===== config.mk =====
export PLATFORM = ihp-sg13g2
export DESIGN_NAME = itag_seq_ctl
export DESIGN_NICKNAME = d
export VERILOG_FILES = /design/src/rtl/itag_seq_ctl.sv
export SDC_FILE = /design/constraint.sdc
export NUM_CORES = 1
export LEC_CHECK = 0
export BUFFER_PORTS_ARGS = -buffer_cell sg13g2_buf_2
export CAP_MARGIN = 40
export CELL_PAD_IN_SITES_DETAIL_PLACEMENT = 1
export CELL_PAD_IN_SITES_GLOBAL_PLACEMENT = 1
export CORE_ASPECT_RATIO = 2
export CORE_MARGIN = 25
export CORE_UTILIZATION = 36
export CTS_CLUSTER_SIZE = 6
export DETAILED_ROUTE_END_ITERATION = 8
export GPL_TIMING_DRIVEN = 0
export PLACE_DENSITY_LB_ADDON = 0.1
export SYNTH_ARGS = -nofsm -noshare
export SYNTH_HDL_FRONTEND = slang
export SYNTH_SLANG_ARGS = --single-unit

===== constraint.sdc =====
create_clock -name clk -period 1.4 [get_ports clk]
set_input_delay 0.28 -clock clk [delete_from_list [all_inputs] [get_ports clk]]
set_output_delay 0.28 -clock clk [all_outputs]
set_load 0.02 [all_outputs]

===== src/rtl/itag_seq_ctl.sv =====
// rtl/itag_seq_ctl.sv - sequencer/arbiter sharing the itag_shell tag port between flush, fill and lookup
//
// Ports:
//   clk, reset            single clock, synchronous active-high reset
//   flush_req             pulse: invalidate the whole tag array
//   flush_busy/flush_done walk in progress / 1-cycle completion pulse
//   pwrdn_req             level: enter low-power mode when idle
//   fill_req/addr/tag/gnt tag write request and combinational grant
//   lk_req/addr/tag/gnt   lookup request and combinational grant
//   lk_rsp_vld/lk_hit     lookup result, one cycle after lk_gnt
//   tag_addr/in/vld/we    tag port towards itag_shell
//   tag_pwrdn             itag_shell power-down (1 = down)
//   itag_hit              itag_shell hit result
module itag_seq_ctl #(
    parameter int IDX_W = 9,
    parameter int TAG_W = 18
) (
    input  logic             clk,
    input  logic             reset,
    input  logic             flush_req,
    output logic             flush_busy,
    output logic             flush_done,
    input  logic             pwrdn_req,
    input  logic             fill_req,
    input  logic [IDX_W-1:0] fill_addr,
    input  logic [TAG_W-1:0] fill_tag,
    output logic             fill_gnt,
    input  logic             lk_req,
    input  logic [IDX_W-1:0] lk_addr,
    input  logic [TAG_W-1:0] lk_tag,
    output logic             lk_gnt,
    output logic             lk_rsp_vld,
    output logic             lk_hit,
    output logic [IDX_W-1:0] tag_addr,
    output logic [TAG_W-1:0] tag_in,
    output logic             tag_vld,
    output logic             tag_we,
    output logic             tag_pwrdn,
    input  logic             itag_hit
);

    localparam logic [1:0] ST_FLUSH = 2'd0;
    localparam logic [1:0] ST_IDLE  = 2'd1;
    localparam logic [1:0] ST_SLEEP = 2'd2;
    localparam logic [1:0] ST_WAKE  = 2'd3;

    localparam logic [IDX_W-1:0] IDX_LAST = '1;
    localparam logic [IDX_W-1:0] IDX_ONE  = {{(IDX_W-1){1'b0}}, 1'b1};

    logic [1:0]       state;
    logic [IDX_W-1:0] idx;
    logic             flush_pend;

    // Last values driven on the tag port, so idle cycles do not toggle it.
    logic [IDX_W-1:0] addr_q;
    logic [TAG_W-1:0] in_q;
    logic             vld_q;

    logic any_req;
    assign any_req = flush_req | fill_req | lk_req;

    assign flush_busy = (state == ST_FLUSH);
    // The array registers its enable, so WAKE already drives it low.
    assign tag_pwrdn  = (state == ST_SLEEP);
    assign lk_hit     = lk_rsp_vld & itag_hit;

    always_comb begin
        fill_gnt = 1'b0;
        lk_gnt   = 1'b0;
        tag_we   = 1'b0;
        tag_addr = addr_q;
        tag_in   = in_q;
        tag_vld  = vld_q;
        case (state)
            ST_FLUSH: begin
                tag_we   = 1'b1;
                tag_addr = idx;
                tag_in   = '0;
                tag_vld  = 1'b0;
            end
            ST_IDLE: begin
                // flush_req takes the cycle without a grant
                if (!flush_req) begin
                    if (fill_req) begin
                        fill_gnt = 1'b1;
                        tag_we   = 1'b1;
                        tag_addr = fill_addr;
                        tag_in   = fill_tag;
                        tag_vld  = 1'b1;
                    end else if (lk_req) begin
                        lk_gnt   = 1'b1;
                        tag_addr = lk_addr;
                        tag_in   = lk_tag;
                        tag_vld  = 1'b1;
                    end
                end
            end
            default: begin
            end
        endcase
    end

    always_ff @(posedge clk) begin
        if (reset) begin
            state      <= ST_FLUSH;
            idx        <= '0;
            flush_pend <= 1'b0;
            flush_done <= 1'b0;
            lk_rsp_vld <= 1'b0;
            addr_q     <= '0;
            in_q       <= '0;
            vld_q      <= 1'b0;
        end else begin
            addr_q     <= tag_addr;
            in_q       <= tag_in;
            vld_q      <= tag_vld;
            lk_rsp_vld <= lk_gnt;
            flush_done <= 1'b0;
            case (state)
                ST_FLUSH: begin
                    if (flush_req) begin
                        idx <= '0;
                    end else if (idx == IDX_LAST) begin
                        idx        <= '0;
                        state      <= ST_IDLE;
                        flush_done <= 1'b1;
                    end else begin
                        idx <= idx + IDX_ONE;
                    end
                end
                ST_IDLE: begin
                    if (flush_req) begin
                        idx   <= '0;
                        state <= ST_FLUSH;
                    end else if (!fill_req && !lk_req && pwrdn_req) begin
                        state <= ST_SLEEP;
                    end
                end
                ST_SLEEP: begin
                    if (flush_req) begin
                        flush_pend <= 1'b1;
                    end
                    if (!pwrdn_req || any_req) begin
                        state <= ST_WAKE;
                    end
                end
                default: begin
                    // WAKE lasts one cycle; a flush_req seen here is honoured too
                    if (flush_pend || flush_req) begin
                        flush_pend <= 1'b0;
                        idx        <= '0;
                        state      <= ST_FLUSH;
                    end else begin
                        state <= ST_IDLE;
                    end
                end
            endcase
        end
    end

endmodule


==> run summary, run 1 <==
Global routing finished with a remaining overflow of 0. The run gives 0 as the post-detailed-route count of antenna-violating nets. The actual transition at the worst max-transition pin works out to 0.280 ns.

Max-cap violations in this run came to 0. The area growth from synthesis to layout is 57.7%. The highest fanout seen on the critical path works out to 4. The run gives 20700 microns as the global-route wire length before repair. The most common cell in the synthesized netlist is sg13g2_dfrbpq_1.

The endpoint class of the critical path was a primary output. For the count of final max-slew check failures, the log shows 0. The mean post-synth cell area is 16.3 sq um.

The tightest min-delay check is of the input pin to flip-flop type. The logs give 0 for the final hold violation count and 0.00347 ns for the clock skew after layout. The floorplan step set the die width to 127 microns. Ranked by total cell area, the synthesized netlist is headed by sg13g2_dfrbpq_1 (48%), sg13g2_a22oi_1 (7.8%), sg13g2_a21oi_2 (6.4%). Synthesis warning total: 1. The relative slew slack is 88.8%, and the placed wire-length estimate is 10600 microns.

Counting distinct cell types in the post-synthesis netlist gives 32. The count of buffers added on input and output ports is 94. Dividing total power by cell area gives a power density of 383 nW/um^2.

For this design the static power due to leakage is 298 nW. Static timing analysis puts the maximum clock frequency at 0.670 GHz. The worst setup path is launched from a flip-flop. Registers are responsible for 62.7% of the overall power. TritonCTS built the clock tree.

The layout has 832 filler cells. In the final design database the tool counted 556 nets. For this block, wires on Metal2 add up to 8380 microns. The total core area was 11600 sq um. Among all stages on the critical path, the largest delay is contributed by sg13g2_dfrbpq_2. For the worst-skew pair, the clock arrives at the later sink with an insertion delay of 0.18 ns. The layout cell share with drive strength beyond 1 is 36.3%. The flow inserted 0 tap cells. VDD sags by at most 3.65 mV.

All-layer global routing usage: 7.54%. Setup repair after global routing could not meet its margin everywhere. The ratio of final minimum period to clock period was 107%; the clock period minus worst slack was 1.49 ns. Final hold analysis gives a worst-case slack of 0.280 ns.

The least setup slack across all paths after layout came out at -0.0929 ns. In the synthesized netlist the dominant register cell turns out to be sg13g2_dfrbpq_1. Summed over all nets, the switching power comes to 0.000424 W. The share of Yosys cell area claimed by the top area cell type was 47.6%. The data arrival time of the critical path came out at 1.21 ns.

Dividing the detail-routed wire length by the instance count gives 28.1 microns. In the routed design, unresolved DRC markers number 0. The height of the die was 205 microns.

The final count of negative-setup-slack endpoints is 28, and the cell area after technology mapping is 4320 sq um. The worst setup path is of the flip-flop to primary output kind. Before antenna repair, the detailed router went through 4 iterations. The number of antenna violations at the first check in global routing is 0, and the post-cts hold buffer count is 0. For this run, the slowest stage of the critical path takes 0.20 ns. In this run the deepest clock path goes through 2 buffers. The starting density of the core was 37.2%; the number of vias in the routed layout was 2739. Synthesis produced a netlist whose cell count is 265. The H-tree was split into 3 levels.

The run gives 0 as the max-fanout violation count. The switching share of power is 16.2%, and the initial DRC count is 169. The clock edge transition at the registers on the reported setup and hold paths was 0.03 ns; the clock group share of total power was 31.5%. Detailed routing placed a total of 465 microns of wire on Metal4. The final layout contains routed wiring with a total length of 14000 microns. The worst setup slack after placement was -0.562 ns; the fraction of power consumed by combinational cells was 5.8%.

Data on the critical path is required at its endpoint by 1.12 ns. The checks that failed: negative setup slack. The number of global-route vias before repair is 2832, and the average vias per placed instance is 5.49. After synthesis, flip-flops and latches occupy 47.6% of the total area. At the end of routability-driven placement, the weighted congestion stood at 0.536.

The flow ran to the end, but the final reports show violations. The antenna cell count was 0. The routed design uses 5190 microns of Metal3 wire.

The internal portion of the total power is 0.00219 W. The number of rows created at floorplan came out at 40. Walking the worst path, the cells encountered are or2_1 -> buf_8 -> inv_8 -> buf_16 -> a21oi_2 -> buf_8 -> buf_2 -> a22oi_1 -> nand2_1 -> buf_2. For the pin count of the biggest net entering global routing, the log shows 9. Counting instances in the post-synthesis netlist gives the leading cell types as sg13g2_dfrbpq_1 (42), sg13g2_nand2_1 (35), sg13g2_a22oi_1 (31), sg13g2_a21oi_1 (24), sg13g2_a21oi_2 (19). The number of storage elements in the synthesis netlist was 42; the number of clock sinks was 42. The core occupancy in the finished layout is 58.7%.

Clock tree synthesis inserted a total of 9 buffers. During I/O placement, the number of pins put on the boundary was 97. The tree is rooted in a sg13g2_buf_8. Cell type with the largest total area after synthesis: sg13g2_dfrbpq_1.

The flop-to-flop setup slack is -0.01 ns, and the overall die area is 26100 sq um.
[what timing repair did]
item                       in CTS  in global routing
setup endpoints to repair      53                 38
setup buffers                  77                 19
gates resized for setup        49                 16
pin swaps                      43                 31
cloned                          0                  0
[registers in the layout (all words and copies together) (netlist names)]
signal	count
in_q	18
state	2
lk_rsp_vld	1
addr_q	9
flush_pend	1
idx	9
flush_done	1
vld_q	1
[critical path, delay by kind of cell, from the launching register on]
kind                   cells  cell delay (ns)
buffers and inverters      6             0.47
and+or+nand+nor            2             0.15
AOI/OAI and AO/OA          2             0.21
DFF                        1             0.20
[worst paths after layout]
path	start	to	cells after the start
setup / recovery	state[0]	tag_in[14]	10
hold / removal	lk_tag[9]	in_q[9]	3
setup reg to reg	state[0]	in_q[10]	14
hold reg to reg	flush_pend	flush_pend	2
[cells in the final DEF, fill, tap and decap left out, types with 2 or more instances in the layout]
master,netlist,final
sg13g2_buf_2,2,94
sg13g2_buf_1,5,71
sg13g2_tiehi,1,42
sg13g2_dfrbpq_1,42,40
sg13g2_nand2_1,35,32
sg13g2_a22oi_1,31,31
sg13g2_buf_8,6,25
sg13g2_a21oi_1,24,22
sg13g2_nand2_2,18,21
sg13g2_a21oi_2,19,21
sg13g2_inv_1,10,16
sg13g2_nor2_1,13,12
sg13g2_o21ai_1,10,10
sg13g2_nand3_1,8,8
sg13g2_buf_16,0,7
sg13g2_nor3_1,5,5
sg13g2_nand4_1,5,5
sg13g2_buf_4,2,5
sg13g2_a221oi_1,3,3
sg13g2_nor2b_1,3,3
sg13g2_and2_1,3,3
sg13g2_nand3b_1,3,3
sg13g2_nor4_1,3,3
sg13g2_and3_1,2,2
sg13g2_or2_1,2,2
sg13g2_and4_1,2,2
sg13g2_dfrbpq_2,0,2
[cell type report]
type                            count  area, sq um  share of cell area (%)
Inverter                           12         79.8                    1.17
Tie cell                           42          305                    4.47
Timing Repair Buffer              179         1870                    27.4
Sequential cell                    42         2060                    30.2
Clock inverter                      6         32.7                   0.479
Clock buffer                        9          212                    3.12
Multi-Input combinational cell    195         1990                    29.2
Buffer                             14          270                    3.97
[cell families (layout without fill, tap and decap cells)]
| logic type | after synthesis | in the layout | synth area share, % |
|---|---|---|---|
| compound gates | 87 | 87 | 22.3 |
| flops | 42 | 42 | 47.6 |
| simple gates | 108 | 108 | 23.1 |
| other cells | 1 | 42 | 0.168 |
| buf+inv | 27 | 220 | 6.80 |
[power by group through the flow]
stage	clock network, W	registers (W)	logic, W
floorplan	0	0.00165	0.0000547
global placement	0	0.00165	0.000130
detailed placement	0	0.00165	0.000137
CTS	0.000844	0.00164	0.000142
global route	0.000887	0.00164	0.000167
finish	0.000822	0.00164	0.000152
[metrics by stage]
| stage | instances | cell area (sq um) | setup TNS (ns) | power, W |
|---|---|---|---|---|
| after floorplan | 306 | 4620 | 0 | 0.00171 |
| after global placement | 400 | 5470 | -8.31 | 0.00178 |
| after detailed placement | 414 | 5570 | -19.68 | 0.00179 |
| after CTS | 502 | 6680 | -1.67 | 0.00262 |
| after global routing | 499 | 6810 | -4.16 | 0.00269 |
| final | 499 | 6810 | -1.69 | 0.00261 |
[routing by layer]
metal	vias to the layer above	GRT usage (%)	share of wire (%)
Metal5	-	0	0
Metal4	0	0.106	3.3
Metal1	1408	-	-
Metal2	1251	21.7	60
Metal3	80	9.71	37
Note: power is estimated with default switching activity, not from simulation.
==> run 2: changes to the inputs <==
- PLACE_DENSITY: not set -> 0.86
- PLACE_DENSITY_LB_ADDON: 0.1 -> not set
==> run 2 against run 1 <==
  * Cell count increased by 2.8%
  * Core utilization increased by 2.8 points
  * Maximum frequency decreased by 4.3%
  * Via count increased by 11%
  * The run still ends with negative setup slack unresolved
  * Sequential share of layout area decreased by 1.4 points
  * Sequential power about the same
  * Global-route usage increased by 1.1 points
  * Routed wire length increased by 23%
  * Critical path depth unchanged
  * Die area unchanged
==> run summary, run 2 (synthesis results as in run 1) <==
The net total in the final layout is 570 (+2.5%), and the total internal power is 0.00219 W (about the same). The total power per unit cell area is 371 nW/um^2 (-3.2%). The critical path in this run is classified as flip-flop to primary output. The overall overflow remaining after global route was 0 (unchanged); the all-layer global routing usage was 8.61% (+1.1 points). The detailed-route DRC error count was 0 (unchanged). The run gives 0.00535 ns (+0.00187 ns) as the clock skew after layout. In this run the critical register-to-register path is captured at in_q[14]. The height of the die was 205 microns (unchanged); the total of max-cap violations was 0 (unchanged). The clock tree buffer depth came out at 2 (unchanged). The tools report the tap cell instance count as 0 (unchanged). STA classifies the critical path endpoint as a primary output. The count of pins on the block boundary was 97 (unchanged); the total placed cells including tap cells was 414 (unchanged). Overall die area: 26100 sq um (unchanged).

The number of flip-flops under the largest register name came out at 18 (unchanged). For the global-route wire length before repair, the log shows 23400 microns (+13%). The worst setup path is launched from a flip-flop.

The logs give 0 (unchanged) for the max-fanout violation count and 817 (-1.8%) for the number of fill cells in the layout. The logs give 513 (+2.8%) for the number of standard cells in the final layout excluding fillers and 0 (unchanged) for the number of antenna violations at the first check in global routing. The final RePlAce weighted congestion was 0.546 (+1.9%).

The run finished, with violations left. The highest fanout seen on the critical path is 8 (+4). The tools report the data required time of the worst path as 1.12 ns (about the same). Number of cells on the worst reg-to-reg path: 15 (+1).

The top cell types in the final layout, fill and taps aside, are sg13g2_buf_2 (95), sg13g2_buf_1 (79), sg13g2_tiehi (42). Clock period minus worst slack: 1.56 ns (+0.0677 ns). The startpoint identified for the worst register-to-register timing path is state[0].

The run gives 7150 sq um (+4.8%) as the cell area after layout. The routed length on Metal3 came out at 5470 microns (+5.3%). Starting density of the core: 37.2% (unchanged).

The path class of the tightest hold or removal check is input pin to flip-flop. The insertion delay to the later sink of the worst-skew pair is 0.18 ns (about the same), and the actual transition at the worst max-transition pin is 0.295 ns (+0.0146 ns). The number of clock sinks came out at 42 (unchanged).

The count of final max-slew check failures was 0 (unchanged). Final count of negative-setup-slack endpoints: 30 (+7.1%). Endpoint with the worst hold slack: in_q[17]. The largest registers in the layout are in_q: 18 flops, addr_q: 9 flops, idx: 9 flops. The relative area change from synthesis to final layout came out at 65.3%. The total leakage power was 279 nW (-6.1%).

Setup repair after global routing could not meet its margin everywhere. Fraction of power consumed by sequential logic: 61.8% (-0.9 points). Most flop-heavy register: in_q. The final hold violation count came out at 0 (unchanged). Traced cell by cell, the critical path runs through or2_1 -> buf_8 -> inv_8 -> buf_16 -> a21oi_2 -> buf_8 -> buf_16 -> a22oi_1 -> nand2_2 -> buf_8. The number of clock buffers inserted by TritonCTS was 9 (unchanged); the core occupancy in the finished layout was 61.5% (+2.8 points). The top metal layer carrying routed signals is Metal5.

The pin count of the biggest net entering global routing was 9 (unchanged); the ratio of final minimum period to clock period was 111% (+4.8 points). The logs give 5570 sq um (unchanged) for the cell area after placement and 3 (unchanged) for the number of H-tree levels. The clock edge transition at the registers on the reported setup and hold paths came out at 0.03 ns (about the same).

The library cell used most frequently in the layout, excluding fill and tap cells, is sg13g2_buf_2. The tools report the total core area as 11600 sq um (unchanged). The overall die width was 127 microns (unchanged); the highest attainable clock frequency was 0.641 GHz (-4.3%).

The average vias per placed instance was 5.91 (+7.7%); the worst-case vdd ir drop was 4.03 mV (+10%). Delay of the slowest cell on the worst path: 0.19 ns (about the same). The final reports fail on negative setup slack.

The depth of the worst hold-timing path works out to 3 (unchanged). In this run the most critical hold path is launched from lk_tag[17]. The post-detailed-route count of antenna-violating nets is 0 (unchanged), and the number of global-route vias before repair is 2990 (+5.6%). The logs give 17300 microns (+23%) for the total wire length and -0.161 ns (-0.0677 ns) for the least setup slack across all paths after layout. The routed length per instance works out to 33.7 microns (+20%). For the clock group share of total power, the log shows 32.0% (+0.5 points). The routed wire length on Metal4 was 1180 microns (+150%); the data arrival time of the critical path was 1.28 ns (+0.07 ns). The run gives 0.000463 W (+9.2%) as the net switching component of the power. Placed wire-length estimate: 10800 microns (+2.1%). The number of rows created at floorplan is 40 (unchanged). The tools report the number of vias in the routed layout as 3033 (+11%).

For the worst slack on hold paths, the log shows 0.274 ns (-0.00619 ns). TritonCTS built the clock tree. Post-route Metal2 wirelength: 10600 microns (+27%). The antenna cell count came out at 0 (unchanged). The tools report the relative slew slack as 88.2% (-0.58 points). The switching share of power is 17.5% (+1.2 points). The flop-to-flop setup slack is -0.09 ns (-0.08 ns), and the number of detailed-route iterations in the first pass is 4 (unchanged).

The initial DRC count came out at 190 (+12%). The critical-path cell with the highest stage delay was sg13g2_dfrbpq_2. The most repeated library cell on the critical path is sg13g2_buf_8. The fraction of power consumed by combinational cells came out at 6.2% (+0.4 points). The number of buffer cells added on primary ports was 94 (unchanged).

The layout cell share with drive strength beyond 1 is 38.8% (+2.5 points). The tree is rooted in a sg13g2_buf_8.
==> run 2: cell count changes in the layout (fill, tap and decap cells not counted), moves of 2 or more <==
cell | before | now
sg13g2_buf_1 | 71 | 79
sg13g2_nand2_1 | 32 | 26
sg13g2_nand2_2 | 21 | 27
sg13g2_buf_8 | 25 | 30
sg13g2_a21oi_1 | 22 | 19
sg13g2_a21oi_2 | 21 | 24
sg13g2_buf_16 | 7 | 10
sg13g2_buf_4 | 5 | 2
sg13g2_nor2b_1 | 3 | 1
sg13g2_nor2b_2 | 0 | 2
==> run 2: layout make-up <==
class | instances | area, sq um | share of cell area [%]
clock buffers | 9 | 212 | 2.97
multi-input cells | 195 | 2040 | 28.6
repair buffers | 193 | 2100 | 29.4
tie cells | 42 | 305 | 4.27
clock inverters | 6 | 32.7 | 0.457
inverters | 12 | 79.8 | 1.12
flip-flops and latches | 42 | 2060 | 28.8
plain buffers | 14 | 316 | 4.42
==> run 2: how the worst max path moves through the flow <==
stage                             to      start
final                     tag_in[10]   state[0]
after CTS                  tag_in[1]   state[1]
after floorplan            tag_in[4]  flush_req
after global placement    tag_in[16]   fill_req
after global routing      tag_in[10]   state[0]
after detailed placement   tag_in[7]   fill_req
==> run 2: worst max-delay path, delay by kind of cell, from the launching register on <==
kind,cells,cell delay [ns]
buffers and inverters,6,0.46
AND/OR/NAND/NOR,2,0.23
flip-flops,1,0.19
AO/OA/AOI/OAI,2,0.20
==> run 2: what timing repair did <==
| item | in CTS | in global routing |
|---|---|---|
| setup buffers | 86 | 28 |
| hold buffers | 0 | 0 |
| pin swaps | 51 | 28 |
| gates resized for setup | 56 | 34 |
| setup endpoints to repair | 54 | 40 |
==> run 2: per-stage QoR <==
stage               worst slack [ns]  total power, W  setup TNS (ns)
detailed placement            -0.563         0.00179          -19.77
global placement              -0.281         0.00178           -7.24
floorplan                     0.0966         0.00171               0
CTS                          -0.0985         0.00262           -1.46
finish                        -0.161         0.00265           -2.49
global route                  -0.231         0.00272           -4.80
==> run 2: routing by layer <==
metal | global-route usage, % | vias up
Metal2 | 26.2 | 1462
Metal4 | 0.671 | 2
Metal1 | - | 1440
Metal3 | 9.51 | 129
Metal5 | 0 | -
==> run 2: power groups by stage <==
stage	Combinational [W]	Sequential, W	Clock [W]
global placement	0.000128	0.00165	0
finish	0.000164	0.00164	0.000848
global route	0.000178	0.00164	0.000903
detailed placement	0.000136	0.00165	0
CTS	0.000142	0.00164	0.000838
floorplan	0.0000547	0.00165	0
==> run 3: changes to the inputs <==
- CORE_UTILIZATION: 36 -> 39
- PLACE_DENSITY: 0.86 -> 0.92
==> run 3 against run 2 <==
  * Clock power is 2.6% higher
  * First-iteration DRC count is 87% higher
  * Total power is 1.0% higher
  * Clock-buffer cell count stayed put
  * Cell area is 0.46% lower
  * Maximum frequency is 3.8% lower
  * The flow still finishes with violations (negative setup slack)
  * Non-clock buffer count is 5 higher
  * Setup slack worse by 0.062 ns
  * Cell count is 0.97% higher
==> run summary, run 3 (synthesis results as in run 1) <==
The relative slew slack was 88.6% (+0.34 points); the antenna cell count was 0 (unchanged). Grouping stages by cell kind, the critical path spends the most delay in buffers and inverters. The number of global-route vias before repair is 3237 (+8.3%).

For the net total in the final layout, the log shows 575 (+0.88%). The detailed-route DRC error count came out at 0 (unchanged). The logs give 0 (unchanged) for the max-fanout violation count and 0.286 ns (+0.0121 ns) for the worst slack on hold paths. More flip-flops sit in one register than any other, and that register is in_q. The number of buffer cells added on primary ports was 94 (unchanged). The height of the die was 199 microns (-3.0%); the number of antenna violations at the first check in global routing was 0 (unchanged). STA classifies the critical path startpoint as an input pin. The routed length per instance was 40.3 microns (+19%); the ratio of final minimum period to clock period was 116% (+4.4 points).

The tools report the total leakage power as 220 nW (-21%). For the clock tree buffer depth, the log shows 2 (unchanged). The critical-path cell with the highest stage delay was sg13g2_a22oi_1. The tools report the post-detailed-route count of antenna-violating nets as 0 (unchanged). The number of clock buffers inserted by TritonCTS is 9 (unchanged). Leaving out fill and tap cells, the most frequent cell in the layout is sg13g2_buf_2. The clock period minus worst slack works out to 1.62 ns (+0.0621 ns). The largest registers in the layout are in_q: 18 flops, addr_q: 9 flops, idx: 9 flops. The logs give 10600 sq um (-8.6%) for the total core area and 24700 sq um (-5.3%) for the overall die area. The number of flip-flops under the largest register name works out to 18 (unchanged). The layout cell share with drive strength beyond 1 works out to 38.0% (-0.76 points). The number of standard cells in the final layout excluding fillers was 518 (+0.97%); the overall die width was 124 microns (-2.4%).

The average vias per placed instance came out at 6.66 (+13%). Total power per unit cell area: 377 nW/um^2 (+1.5%). The insertion delay to the later sink of the worst-skew pair is 0.18 ns (about the same). The core occupancy in the finished layout was 67.0% (+5.5 points); the number of clock sinks was 42 (unchanged). For the starting density of the core, the log shows 40.7% (+3.5 points). The checks that failed: negative setup slack. The highest attainable clock frequency was 0.616 GHz (-3.8%). The critical setup path kind is input pin to primary output.

Leaving out fill and tap cells, the most frequent cells in the layout are sg13g2_buf_2 (96), sg13g2_buf_1 (81), sg13g2_tiehi (42). TritonCTS built the clock tree. The tools report the total wire length as 20900 microns (+21%).

Number of vias in the routed layout: 3451 (+14%). Path category of the worst min-delay check: input pin to flip-flop. The highest fanout seen on the critical path came out at 8 (unchanged).

The run gives 0.00268 W (+1.0%) as the overall power. The worst-case vdd ir drop was 5.40 mV (+34%). The endpoint class of the critical path was a primary output. The total of max-cap violations came out at 0 (unchanged). Global-route wire length before repair: 26500 microns (+13%). The data arrival time of the critical path is 1.34 ns (+0.06 ns), and the actual transition at the worst max-transition pin is 0.286 ns (-0.00865 ns).

The area growth from synthesis to layout is 64.6%. The tools report the final count of negative-setup-slack endpoints as 31 (+3.3%). The number of rows created at floorplan is 38 (-5.0%).

The flow ran to the end, but the final reports show violations. The number of H-tree levels came out at 3 (unchanged). The delay of the slowest cell on the worst path works out to 0.14 ns (-0.05 ns). The logs give 0.514 (-5.9%) for the final RePlAce weighted congestion and 0 (unchanged) for the tap cell instance count. In this run the clock root is driven by a sg13g2_buf_8. The clock skew after layout came out at 0.00656 ns (+0.00122 ns). The logs give -0.582 ns (-0.0200 ns) for the worst setup slack after placement and 0 (unchanged) for the overall overflow remaining after global route.

The pin count of the biggest net entering global routing came out at 9 (unchanged). The critical path goes through buf_8 -> buf_4 -> nor2_2 -> buf_2 -> a21oi_2 -> buf_8 -> buf_16 -> a22oi_1 -> nand2_1 -> buf_2. The count of final max-slew check failures was 0 (unchanged); the count of pins on the block boundary was 97 (unchanged).

Clock edge transition at the registers on the reported setup and hold paths: 0.03 ns (about the same). The run gives 0 (unchanged) as the final hold violation count. Setup repair after global routing could not meet its margin everywhere. The number of detailed-route iterations in the first pass was 5 (+1). The run gives 414 (unchanged) as the total placed cells including tap cells. The run gives -0.223 ns (-0.0621 ns) as the least setup slack across all paths after layout. The run gives 0 (unchanged) as the post-cts hold buffer count. The data required time of the worst path was 1.12 ns (about the same); the placed wire-length estimate was 10800 microns (about the same).

The tools report the initial DRC count as 356 (+87%). The all-layer global routing usage was 10.1% (+1.5 points); the critical path buffer and inverter count was 6 (unchanged).
run 3: cell count changes in the layout (fill, tap and decap cells not counted), moves of 2 or more:
cell,change
sg13g2_a21oi_2,-3
sg13g2_nor2b_1,+2
sg13g2_buf_16,-3
sg13g2_a21oi_1,+3
sg13g2_buf_8,+3
sg13g2_nor2b_2,-2
sg13g2_buf_1,+2
sg13g2_buf_4,+2
run 3: timing repair:
item / in CTS / in global routing
resized for setup: 52 / 39
setup endpoints to repair: 53 / 39
setup buffers: 87 / 38
pin swaps: 47 / 39
run 3: per-stage QoR:
stage / TNS [ns] / instance area [sq um]
2_1_floorplan: 0 / 4620
3_3_place_gp: -6.61 / 5470
3_5_place_dp: -19.49 / 5570
4_1_cts: -1.26 / 6800
5_1_grt: -6.46 / 7110
6_report: -3.88 / 7110
run 3: worst min-delay path, delay by kind of cell:
family | cells | cell delay [ns]
AOI/OAI and AO/OA | 1 | 0.05
buffers and inverters | 1 | 0.06
and+or+nand+nor | 1 | 0.04
run 3: area by class of cell:
type | count | area (sq um)
Inverter | 12 | 90.7
Multi-Input combinational cell | 195 | 2010
Clock inverter | 6 | 32.7
Tie cell | 42 | 305
Sequential cell | 42 | 2060
Clock buffer | 9 | 212
Timing Repair Buffer | 197 | 2080
Buffer | 15 | 316
Fill cell | 712 | 3510
run 3: worst paths after layout:
check	endpoint	startpoint	slack, ns	cells after the start
worst max-delay path	tag_in[0]	flush_req	-0.22	10
worst min-delay path	in_q[8]	lk_tag[8]	0.29	3
worst max register to register	in_q[6]	state[1]	-0.14	14
worst min register to register	flush_pend	flush_pend	0.34	2
run 3: routing by layer:
| layer | up-vias | routed length (microns) | share of wire (%) | global-route usage [%] |
|---|---|---|---|---|
| Metal5 | - | 67 | 0.32 | 0 |
| Metal4 | 8 | 2770 | 13 | 1.41 |
| Metal3 | 285 | 6710 | 32 | 11.3 |
| Metal2 | 1708 | 11300 | 54 | 30.3 |
| Metal1 | 1450 | - | - | - |
run 3: report_power, final:
part | total [W] | internal, W | switching (W)
clock | 0.000870 | 0.000487 | 0.000384
sequential | 0.00164 | 0.00163 | 0.00000593
combinational | 0.000170 | 0.0000683 | 0.000102
total | 0.00268 | 0.00219 | 0.000491
